**src/rtl/serial_add_sub_if.sv**
```systemverilog
// Operand/result bundle for the bit-serial adder/subtractor.
// The master issues operations and the slave (the datapath) returns results.
`timescale 1ns/1ps
interface serial_add_sub_if #(
    parameter int WIDTH = 8
);
    logic             start;
    logic             mode;
    logic [WIDTH-1:0] a;
    logic [WIDTH-1:0] b;
    logic             busy;
    logic             done;
    logic [WIDTH:0]   s;
    logic             overflow;

    modport master (
        output start, mode, a, b,
        input  busy, done, s, overflow
    );

    modport slave (
        input  start, mode, a, b,
        output busy, done, s, overflow
    );
endinterface

```
**src/rtl/serial_add_sub.sv**
```systemverilog
// Bit-serial add/subtract: one full-adder cell, one operand bit per clock.
// Results are registered and held until the next accepted operation completes.
`timescale 1ns/1ps
module serial_add_sub #(
    parameter int WIDTH = 8
) (
    input  logic              clk,
    input  logic              reset,
    serial_add_sub_if.slave   bus
);
    localparam int CW = (WIDTH > 2) ? $clog2(WIDTH) : 1;

    localparam logic [1:0] IDLE = 2'd0;
    localparam logic [1:0] RUN  = 2'd1;
    localparam logic [1:0] DONE = 2'd2;

    logic [1:0]       state_reg;
    logic [WIDTH-1:0] a_reg;
    logic [WIDTH-1:0] b_reg;
    logic [WIDTH-2:0] res_reg;
    logic             carry_reg;
    logic             mode_reg;
    logic [CW-1:0]    cnt_reg;
    logic [WIDTH:0]   s_reg;
    logic             ovf_reg;

    logic [WIDTH-1:0] b_cond;
    logic             sum_bit;
    logic             carry_next;
    logic             last_bit;
    logic [WIDTH-1:0] res_next;

    // Subtraction is a + ~b + 1: invert B here and seed the carry with mode.
    generate
        for (genvar gi = 0; gi < WIDTH; gi++) begin : g_binv
            assign b_cond[gi] = bus.b[gi] ^ bus.mode;
        end
    endgenerate

    assign sum_bit    = a_reg[0] ^ b_reg[0] ^ carry_reg;
    assign carry_next = (a_reg[0] & b_reg[0]) | ((a_reg[0] ^ b_reg[0]) & carry_reg);
    assign last_bit   = (cnt_reg == CW'(WIDTH - 1));
    assign res_next   = {sum_bit, res_reg};

    always_ff @(posedge clk or posedge reset) begin
        if (reset) begin
            state_reg <= IDLE;
            a_reg     <= '0;
            b_reg     <= '0;
            res_reg   <= '0;
            carry_reg <= 1'b0;
            mode_reg  <= 1'b0;
            cnt_reg   <= '0;
            s_reg     <= '0;
            ovf_reg   <= 1'b0;
        end else begin
            case (state_reg)
                IDLE: begin
                    if (bus.start) begin
                        a_reg     <= bus.a;
                        b_reg     <= b_cond;
                        carry_reg <= bus.mode;
                        mode_reg  <= bus.mode;
                        cnt_reg   <= '0;
                        state_reg <= RUN;
                    end
                end
                RUN: begin
                    a_reg     <= a_reg >> 1;
                    b_reg     <= b_reg >> 1;
                    carry_reg <= carry_next;
                    res_reg   <= res_next[WIDTH-1:1];
                    cnt_reg   <= cnt_reg + 1'b1;
                    // On the MSB cycle carry_reg is the carry into the sign bit.
                    if (last_bit) begin
                        s_reg     <= {carry_next ^ mode_reg, res_next};
                        ovf_reg   <= carry_reg ^ carry_next;
                        state_reg <= DONE;
                    end
                end
                DONE:    state_reg <= IDLE;
                default: state_reg <= IDLE;
            endcase
        end
    end

    assign bus.busy     = (state_reg == RUN);
    assign bus.done     = (state_reg == DONE);
    assign bus.s        = s_reg;
    assign bus.overflow = ovf_reg;
endmodule

```
**src/flat_wrapper.sv**
```systemverilog
// flat-port wrapper written by rule: the top's interface ports become plain ports
module serial_add_sub_flat 
#(
    parameter int WIDTH = 8
)
  (clk, reset, bus_start, bus_mode, bus_a, bus_b, bus_busy, bus_done, bus_s, bus_overflow);
  serial_add_sub_if #(.WIDTH(WIDTH)) bus_i ();
  input  logic clk;
  input  logic reset;
  input wire logic [$bits(bus_i.start)-1:0] bus_start;
  input wire logic [$bits(bus_i.mode)-1:0] bus_mode;
  input wire logic [$bits(bus_i.a)-1:0] bus_a;
  input wire logic [$bits(bus_i.b)-1:0] bus_b;
  output wire logic [$bits(bus_i.busy)-1:0] bus_busy;
  output wire logic [$bits(bus_i.done)-1:0] bus_done;
  output wire logic [$bits(bus_i.s)-1:0] bus_s;
  output wire logic [$bits(bus_i.overflow)-1:0] bus_overflow;
  assign bus_i.start = bus_start;
  assign bus_i.mode = bus_mode;
  assign bus_i.a = bus_a;
  assign bus_i.b = bus_b;
  assign bus_busy = bus_i.busy;
  assign bus_done = bus_i.done;
  assign bus_s = bus_i.s;
  assign bus_overflow = bus_i.overflow;
  serial_add_sub #(.WIDTH(WIDTH)) u_core (.clk(clk), .reset(reset), .bus(bus_i));
endmodule
```
**config.mk**
```make
export PLATFORM = asap7
export DESIGN_NAME = serial_add_sub_flat
export DESIGN_NICKNAME = d
export VERILOG_FILES = /design/src/rtl/serial_add_sub_if.sv /design/src/rtl/serial_add_sub.sv /design/src/flat_wrapper.sv
export SDC_FILE = /design/constraint.sdc
export NUM_CORES = 1
export LEC_CHECK = 0
export BUFFER_PORTS_ARGS = -buffer_cell BUFx4_ASAP7_75t_R
export CAP_MARGIN = 15
export CORE_ASPECT_RATIO = 1.25
export CORE_UTILIZATION = 40
export CORNER = BC
export DETAILED_ROUTE_END_ITERATION = 10
export GPL_ROUTABILITY_DRIVEN = 0
export PLACE_DENSITY_LB_ADDON = 0.2
export RECOVER_POWER = 100
export SLEW_MARGIN = 10
export SYNTH_ARGS = -nofsm -noshare
export SYNTH_HDL_FRONTEND = slang
export SYNTH_SLANG_ARGS = --single-unit
```
**constraint.sdc**
```tcl
# times in ps, capacitances in fF
create_clock -name clk -period 500 [get_ports clk]
set_input_delay 100 -clock clk [delete_from_list [all_inputs] [get_ports clk]]
set_output_delay 100 -clock clk [all_outputs]
set_load 2 [all_outputs]
```
**asap7_excerpts/config.mk**
```make
# Some lines of asap7/config.mk
# The design's config.mk overrides what is set with ?=.
export DONT_USE_CELLS          = *x1p*_ASAP7* *xp*_ASAP7*
export DONT_USE_CELLS          += SDF* ICG*
export IO_PLACER_H             ?= M4
export IO_PLACER_V             ?= M5
export PLACE_DENSITY ?= 0.60
export MIN_ROUTING_LAYER       ?= M2
export MIN_CLK_ROUTING_LAYER   ?= M4
export MAX_ROUTING_LAYER       ?= M7
```
**asap7_excerpts/tech.lef**
```lef
# Some lines of asap7/lef/asap7_tech_1x_201209.lef
LAYER M2
  TYPE ROUTING ;
  DIRECTION HORIZONTAL ;
  WIDTH 0.018 ;
  PITCH 0.045 0.036 ;
END M2
LAYER M3
  TYPE ROUTING ;
  DIRECTION VERTICAL ;
  PITCH 0.036 ;
  WIDTH 0.018 ;
END M3
LAYER M4
  TYPE ROUTING ;
  DIRECTION HORIZONTAL ;
  PITCH 0.048 ;
  WIDTH 0.024 ;
END M4
LAYER M5
  TYPE ROUTING ;
  DIRECTION VERTICAL ;
  PITCH 0.048 ;
  WIDTH 0.024 ;
END M5
LAYER M6
  TYPE ROUTING ;
  DIRECTION HORIZONTAL ;
  PITCH 0.064 ;
  WIDTH 0.032 ;
END M6
LAYER M7
  TYPE ROUTING ;
  DIRECTION VERTICAL ;
  PITCH 0.064 ;
  WIDTH 0.032 ;
  TYPE ROUTING ;
  DIRECTION VERTICAL ;
END M7
# Some lines of asap7/lef/asap7sc7p5t_28_R_1x_220121a.lef
SITE asap7sc7p5t
  CLASS CORE ;
  SIZE 0.054 BY 0.270 ;
END asap7sc7p5t
```
**asap7_excerpts/setRC.tcl**
```tcl
# Some lines of asap7/setRC.tcl
# kohm/um and fF/um, for estimates until the routed wires are extracted.
set_layer_rc -layer M2 -resistance 4.62311E-02 -capacitance 1.84542E-01
set_layer_rc -layer M3 -resistance 3.63251E-02 -capacitance 1.53955E-01
set_layer_rc -layer M4 -resistance 2.03083E-02 -capacitance 1.89434E-01
set_layer_rc -layer M5 -resistance 1.93005E-02 -capacitance 1.71593E-01
set_layer_rc -layer M6 -resistance 1.18619E-02 -capacitance 1.76146E-01
set_layer_rc -layer M7 -resistance 1.25311E-02 -capacitance 1.47030E-01
set_wire_rc -signal -resistance 3.23151E-02 -capacitance 1.73323E-01
set_wire_rc -clock -resistance 5.13971E-02 -capacitance 1.44549E-01
```
**asap7_excerpts/cells.lib**
```liberty
/* Excerpt of the cell library that the flow read, with its values unchanged. Cells: for some kinds
   of gate, the type with the most total area after synthesis. It also covers part of the worst
   setup path after layout. Delay tables are given for some arcs of that path, cut to the rows and
   columns near its slews and loads. The other tables are samples, cut to their first index points.
   All files have the units and conditions of the first. Everything else is left out. */
/* asap7/lib/NLDM/asap7sc7p5t_AO_RVT_FF_nldm_211120.lib.gz */
library (asap7sc7p5t_AO_RVT_FF_nldm_211120) {
  delay_model : table_lookup;
  capacitive_load_unit (1,ff);
  leakage_power_unit : "1pW";
  time_unit : "1ps";
  voltage_unit : "1V";
  nom_temperature : 0;
  nom_voltage : 0.77;
  operating_conditions (PVT_0P77V_0C) {
    process : 1;
    temperature : 0;
    voltage : 0.77;
  }
  cell (AOI21x1_ASAP7_75t_R) {
    area : 0.11664;
    leakage_power () {
      value : 80.7926;
    }
    pin (Y) {
      direction : output;
      function : "(!A1 * !B) + (!A2 * !B)";
      max_capacitance : 23.04;
    }
    pin (A1) {
      direction : input;
      capacitance : 1.23979;
    }
    pin (A2) {
      direction : input;
      capacitance : 1.08977;
    }
    pin (B) {
      direction : input;
      capacitance : 1.24162;
    }
  }
}
/* asap7/lib/NLDM/asap7sc7p5t_INVBUF_RVT_FF_nldm_220122.lib.gz */
library (asap7sc7p5t_INVBUF_RVT_FF_nldm_211120) {
  lu_table_template (delay_template_7x7_x1) {
    variable_1 : input_net_transition;
    variable_2 : total_output_net_capacitance;
  }
  cell (BUFx4_ASAP7_75t_R) {
    area : 0.10206;
    pin (Y) {
      direction : output;
      function : "A";
      max_capacitance : 184.32;
      timing () {
        related_pin : "A";
        timing_sense : positive_unate;
        timing_type : combinational;
        cell_fall (delay_template_7x7_x1) {
          index_1 ("20, 40, 80");
          index_2 ("2.88, 5.76");
          values ( \
            "23.9217, 26.5185", \
            "30.1347, 32.7855", \
            "38.9961, 41.8456" \
          );
        }
      }
    }
    pin (A) {
      direction : input;
      capacitance : 0.581966;
    }
  }
  cell (INVx1_ASAP7_75t_R) {
    area : 0.04374;
    leakage_power () {
      value : 32.6162;
    }
    pin (Y) {
      direction : output;
      function : "!A";
      max_capacitance : 46.08;
      timing () {
        related_pin : "A";
        timing_sense : negative_unate;
        timing_type : combinational;
        cell_fall (delay_template_7x7_x1) {
          index_1 ("80, 160");
          index_2 ("2.88, 5.76, 11.52");
          values ( \
            "24.021, 35.6269, 53.035", \
            "30.6629, 45.8437, 69.4384" \
          );
        }
      }
    }
    pin (A) {
      direction : input;
      capacitance : 0.683716;
    }
  }
}
/* asap7/lib/NLDM/asap7sc7p5t_SIMPLE_RVT_FF_nldm_211120.lib.gz */
library (asap7sc7p5t_SIMPLE_RVT_FF_nldm_250407) {
  lu_table_template (delay_template_7x7) {
    variable_1 : input_net_transition;
    variable_2 : total_output_net_capacitance;
  }
  cell (NAND2x1_ASAP7_75t_R) {
    area : 0.08748;
    pin (Y) {
      direction : output;
      function : "(!A) + (!B)";
      max_capacitance : 46.08;
      timing () {
        related_pin : "A";
        timing_sense : negative_unate;
        timing_type : combinational;
        cell_rise (delay_template_7x7) {
          index_1 ("40, 80, 160");
          index_2 ("11.52, 23.04");
          values ( \
            "48.736, 79.0879", \
            "62.784, 93.2773", \
            "84.8613, 121.191" \
          );
        }
      }
    }
    pin (A) {
      direction : input;
      capacitance : 1.07898;
    }
    pin (B) {
      direction : input;
      capacitance : 1.08055;
    }
  }
}
/* asap7/lib/NLDM/asap7sc7p5t_SEQ_RVT_FF_nldm_220123.lib */
library (asap7sc7p5t_SEQ_RVT_FF_nldm_220123) {
  lu_table_template (delay_template_7x7) {
    variable_1 : input_net_transition;
    variable_2 : total_output_net_capacitance;
  }
  power_lut_template (passive_power_template_7x1) {
    variable_1 : input_transition_time;
  }
  cell (DFFASRHQNx1_ASAP7_75t_R) {
    area : 0.37908;
    leakage_power () {
      value : 190.671;
    }
    pin (QN) {
      direction : output;
      function : "IQN";
      max_capacitance : 46.08;
      timing () {
        related_pin : "CLK";
        timing_sense : non_unate;
        timing_type : rising_edge;
        cell_rise (delay_template_7x7) {
          index_1 ("20, 40, 80");
          index_2 ("5.76, 11.52, 23.04");
          values ( \
            "60.2201, 76.7139, 107.432", \
            "64.1477, 80.6348, 111.372", \
            "69.2883, 85.7843, 116.456" \
          );
        }
      }
    }
    pin (CLK) {
      direction : input;
      capacitance : 0.503152;
      internal_power () {
        when : "(!D * !RESETN * !SETN * !QN)";
        rise_power (passive_power_template_7x1) {
          index_1 ("5, 10, 20");
          values ( \
            "0.3345, 0.32966, 0.324972" \
          );
        }
      }
    }
    pin (D) {
      direction : input;
      capacitance : 0.623429;
    }
    pin (RESETN) {
      direction : input;
      capacitance : 0.802909;
    }
    pin (SETN) {
      direction : input;
      capacitance : 1.16446;
    }
    ff (IQN,IQNN) {
      clear : "!SETN";
      clocked_on : "CLK";
      next_state : "!D";
      preset : "!RESETN";
    }
  }
}
```
# [Use of the excerpt's cells after synthesis]
[synth_cell_usage] cell_type="DFFASRHQNx1" count=40 total_area_um2=15.163
[synth_cell_usage] cell_type="AOI21x1" count=13 total_area_um2=1.516
[synth_cell_usage] cell_type="INVx1" count=33 total_area_um2=1.443
[synth_cell_usage] cell_type="NAND2x1" count=9 total_area_um2=0.787
[synth_cell_usage] cell_type="other types (24)" count=92 total_area_um2=10.396
[synth_cell_usage] cell_type="total" count=187 total_area_um2=29.306

# [Slew, load and delay along the final worst setup path]
# With extracted wires. A load is pins plus wire; the timer also models wire resistance, so a delay can differ from the table's value at that load.
[layout_path_start] kind="register to output" launch_clk_at_ps=37.8
[layout_arcs] cell_type="DFFASRHQNx1" arc="CLK to QN" edges="rise to rise" input_wire_delay_ps=0.0 input_slew_ps=24.8 fanout=16 load_fF=12.40 arc_delay_ps=78.6
[layout_arcs] cell_type="INVx1" arc="A to Y" edges="rise to fall" input_wire_delay_ps=3.9 input_slew_ps=86.1 fanout=10 load_fF=7.43 arc_delay_ps=41.3
[layout_arcs] cell_type="NAND2x1" arc="A to Y" edges="fall to rise" input_wire_delay_ps=0.4 input_slew_ps=56.4 fanout=14 load_fF=13.31 arc_delay_ps=57.8
[layout_arcs] cell_type="INVx1" arc="A to Y" edges="rise to fall" input_wire_delay_ps=0.8 input_slew_ps=93.5 fanout=12 load_fF=9.51 arc_delay_ps=48.5
[layout_arcs] cell_type="BUFx4" arc="A to Y" edges="fall to fall" input_wire_delay_ps=1.7 input_slew_ps=70.7 fanout=1 load_fF=2.09 arc_delay_ps=36.1
[layout_path_end] arrival_time_ps=306.9 required_ps=400.0 path_slack_ps=93.1

==> flow_metrics.tcl <==
set metrics [dict create \
    synth.cell_area_sq_um 29.3 \
    fin_crit_sh_pct 81.4 \
    remaining_drc_errors 0 \
    cts_tree "done" \
    syn_inst 187 \
    multi_input_area_sq_um 11.3 \
    synth_cell_types 28 \
    wl_m4_microns 40 \
    worst-path-buf-inv 3 \
    crit_chain "INVx1 > NAND2x1 > INVx1 > BUFx4" \
    run_status "completed" \
    worst_setup_path_end_kind "output pin" \
    maxSlewViolCount 0 \
    largest_register_ffs 9 \
    pwr-share-comb_pct 45.7 \
    ant_nets 0 \
    final_layout_size_suffix_gt1_share_pct 31.9 \
    clockBufferDepth 2 \
    slew-limit-headroom_pct 67.2 \
    slowest_stage "DFFASRHQNx1" \
    rows 35 \
    cts.sinks 40 \
    yosys.area.top_type_share_pct 51.7 \
    design.core.area_sq_um 72.0 \
    num-fill-cells 385 \
    clockRootBuffer "BUFx2" \
    cts_setup_buffers 0 \
    p_leak_nw 16.4 \
    wl_m3_microns 235 \
    io_buffers 31 \
    num-nets-final 277 \
    insertion_delay_ps 39 \
    worstPathRequired_ps 400 \
    area_growth_pct 22.3 \
    htree_levels 2 \
    path_delay_family "buffers and inverters" \
    synth_area_leader_cell "DFFASRHQNx1" \
    setup_viol 0 \
    totalPowerFinal_mw 0.576 \
    start_util_pct 40.7 \
    finalWirelength_microns 462 \
    grt_overflow 0 \
    holdWs_ps 39.3 \
    switchingPower_mw 0.203 \
    worst_pin_slew_ps 105 \
    cap_violations 0 \
    grt_pass1_vias 1755 \
    die_y_microns 11.6 \
    viasPerCell 5.70 \
    diodes 0 \
    dieWidth_microns 9.66 \
    critical_path_class "flip-flop to output pin" \
    regArea_sq_um 15.2 \
    max-vdd-ir-drop_uv 2720 \
    powerDensity_mw_per_mm2 16100 \
    holdBufCountCts 0 \
    drt-pass1-iter-count 3 \
    numCtsBuffers 5 \
    pwr-share-clk_pct 12.1 \
    intPower_mw 0.373 \
    ctsResizeCount 0 \
    synth-seq-cells 40 \
    layout_min_cycle_time_ps 407 \
    grt_usage_pct 5.45 \
    grt_setup_unrepaired "no" \
    cp-start-kind "flip-flop" \
    grt_pass1_wl_microns 771 \
    fmax_mhz 2460 \
    power_frac_seq_pct 42.2 \
    clkTransAtPathRegs_ps 25 \
    synth_seq_area_share_pct 51.7 \
    cpMostUsedCell "INVx1" \
    hp-class "flip-flop to flip-flop" \
    grt_max_degree 41 \
    avgRoutedWirePerCell_microns 1.41 \
    hold_viol_final 0 \
    dieArea_sq_um 112 \
    yosysWarnings 1 \
    num_vias 1865 \
    critPathMaxFanout 16 \
    critPathMaxStageDelay_ps 79 \
    drtIter0Drc 41 \
    synth_area_leaders "DFFASRHQNx1 (52%), AOI21x1 (5.2%), INVx1 (4.9%), XNOR2x2 (4.9%), OA222x2 (4.2%)" \
    io-pin-count 32 \
    dpl.hpwl_microns 335 \
    wirelength_m2_microns 167 \
    final.setup_skew_ps 3.69 \
    swShare_pct 35.3 \
    tns_ps 0 \
    synth.avg_cell_area_sq_um 0.157 \
    worstPathArrival_ps 307 \
]
[kinds of logic after synthesis]
kind of cell,after synthesis,share of synthesized area (%)
buffers and inverters,46,9.30
AOI/OAI and AO/OA,54,21.6
and+or+nand+nor,35,11.0
other,1,0.149
adders and majority gates,1,0.697
xor gates and xnor gates,10,5.47
DFF,40,51.7
[synth_stat cells]
library cell and n:
XOR2x2 1, OA222x2 7, TIEHIx1 1, INVx1 33, INVx6 1, AO21x1 10, BUFx2 6, AND3x1 8
AOI21x1 13, BUFx12f 1, DFFASRHQNx1 40, XNOR2x2 9, BUFx6f 1, OR4x1 2, AND2x2 5, OR3x1 8
BUFx3 1, FAx1 1, NOR2x1 1, INVx2 2, OAI21x1 1, OA211x2 7, OR2x6 1, AO22x1 5
NAND2x1 9, BUFx4f 1, NAND2x2 1, OA21x2 11
[metrics by stage]
step	std cells	setup slack [ps]	utilization [%]	area (sq um)
floorplan	226	287	-	31.0
global placement	317	203	48.9	35.2
global route	327	74.8	49.8	35.8
CTS	325	154	49.9	35.9
detailed placement	317	200	48.9	35.2
finish	327	93.1	49.8	35.8
[power groups by stage]
stage	Combinational, mW	Clock (mW)	Sequential, mW
floorplan	0.236	0	0.237
global placement	0.265	0	0.248
detailed placement	0.267	0	0.248
CTS	0.267	0.0707	0.244
global route	0.277	0.0736	0.247
finish	0.263	0.0698	0.243
[routing by layer]
metal	GRT usage, %	vias up	share of wire [%]
M1	-	716	-
M2	11.4	1041	36
M3	11.0	88	51
M4	2.16	20	8.7
M5	2.32	0	4.1
M6	0	0	0
M7	0	-	0
[path summary, 6_finish.rpt]
path	endpoint	startpoint	slack, ps	cells past startpoint
hold reg to reg	u_core.a_reg[4]	u_core.a_reg[4]	39	1
setup reg to reg	u_core.a_reg[1]	u_core.state_reg[0]	207	5
hold / removal	u_core.a_reg[4]	u_core.a_reg[4]	39	1
setup / recovery	bus_busy	u_core.state_reg[0]	93	4
min in group asynchronous	u_core.bus.s[2]	reset	73	2
max in group asynchronous	u_core.b_reg[4]	reset	366	3
[final cells by class]
class	count	share of cell area, %
Clock buffer	7	1.87
Clock inverter	1	0.203
Inverter	36	4.39
Multi-Input combinational cell	100	31.4
Sequential cell	40	42.3
Tap cell	70	5.70
Tie cell	40	4.88
Timing Repair Buffer	33	9.24
[placed cells by master, fill, tap and decap left out]
cell	n
DFFASRHQNx1	40
TIEHIx1	40
INVx1	36
BUFx4	31
AOI21x1	13
OA21x2	11
AO21x1	10
NAND2x1	10
XNOR2x2	9
AND3x1	8
OR3x1	8
BUFx2	8
OA211x2	7
OA222x2	7
AND2x2	5
AO22x1	5
OR4x1	2
OR2x4	1
OAI21x1	1
XOR2x2	1
NOR2x1	1
FAx1	1
BUFx12	1
INVx3	1
(Power assumes the default switching activity.)
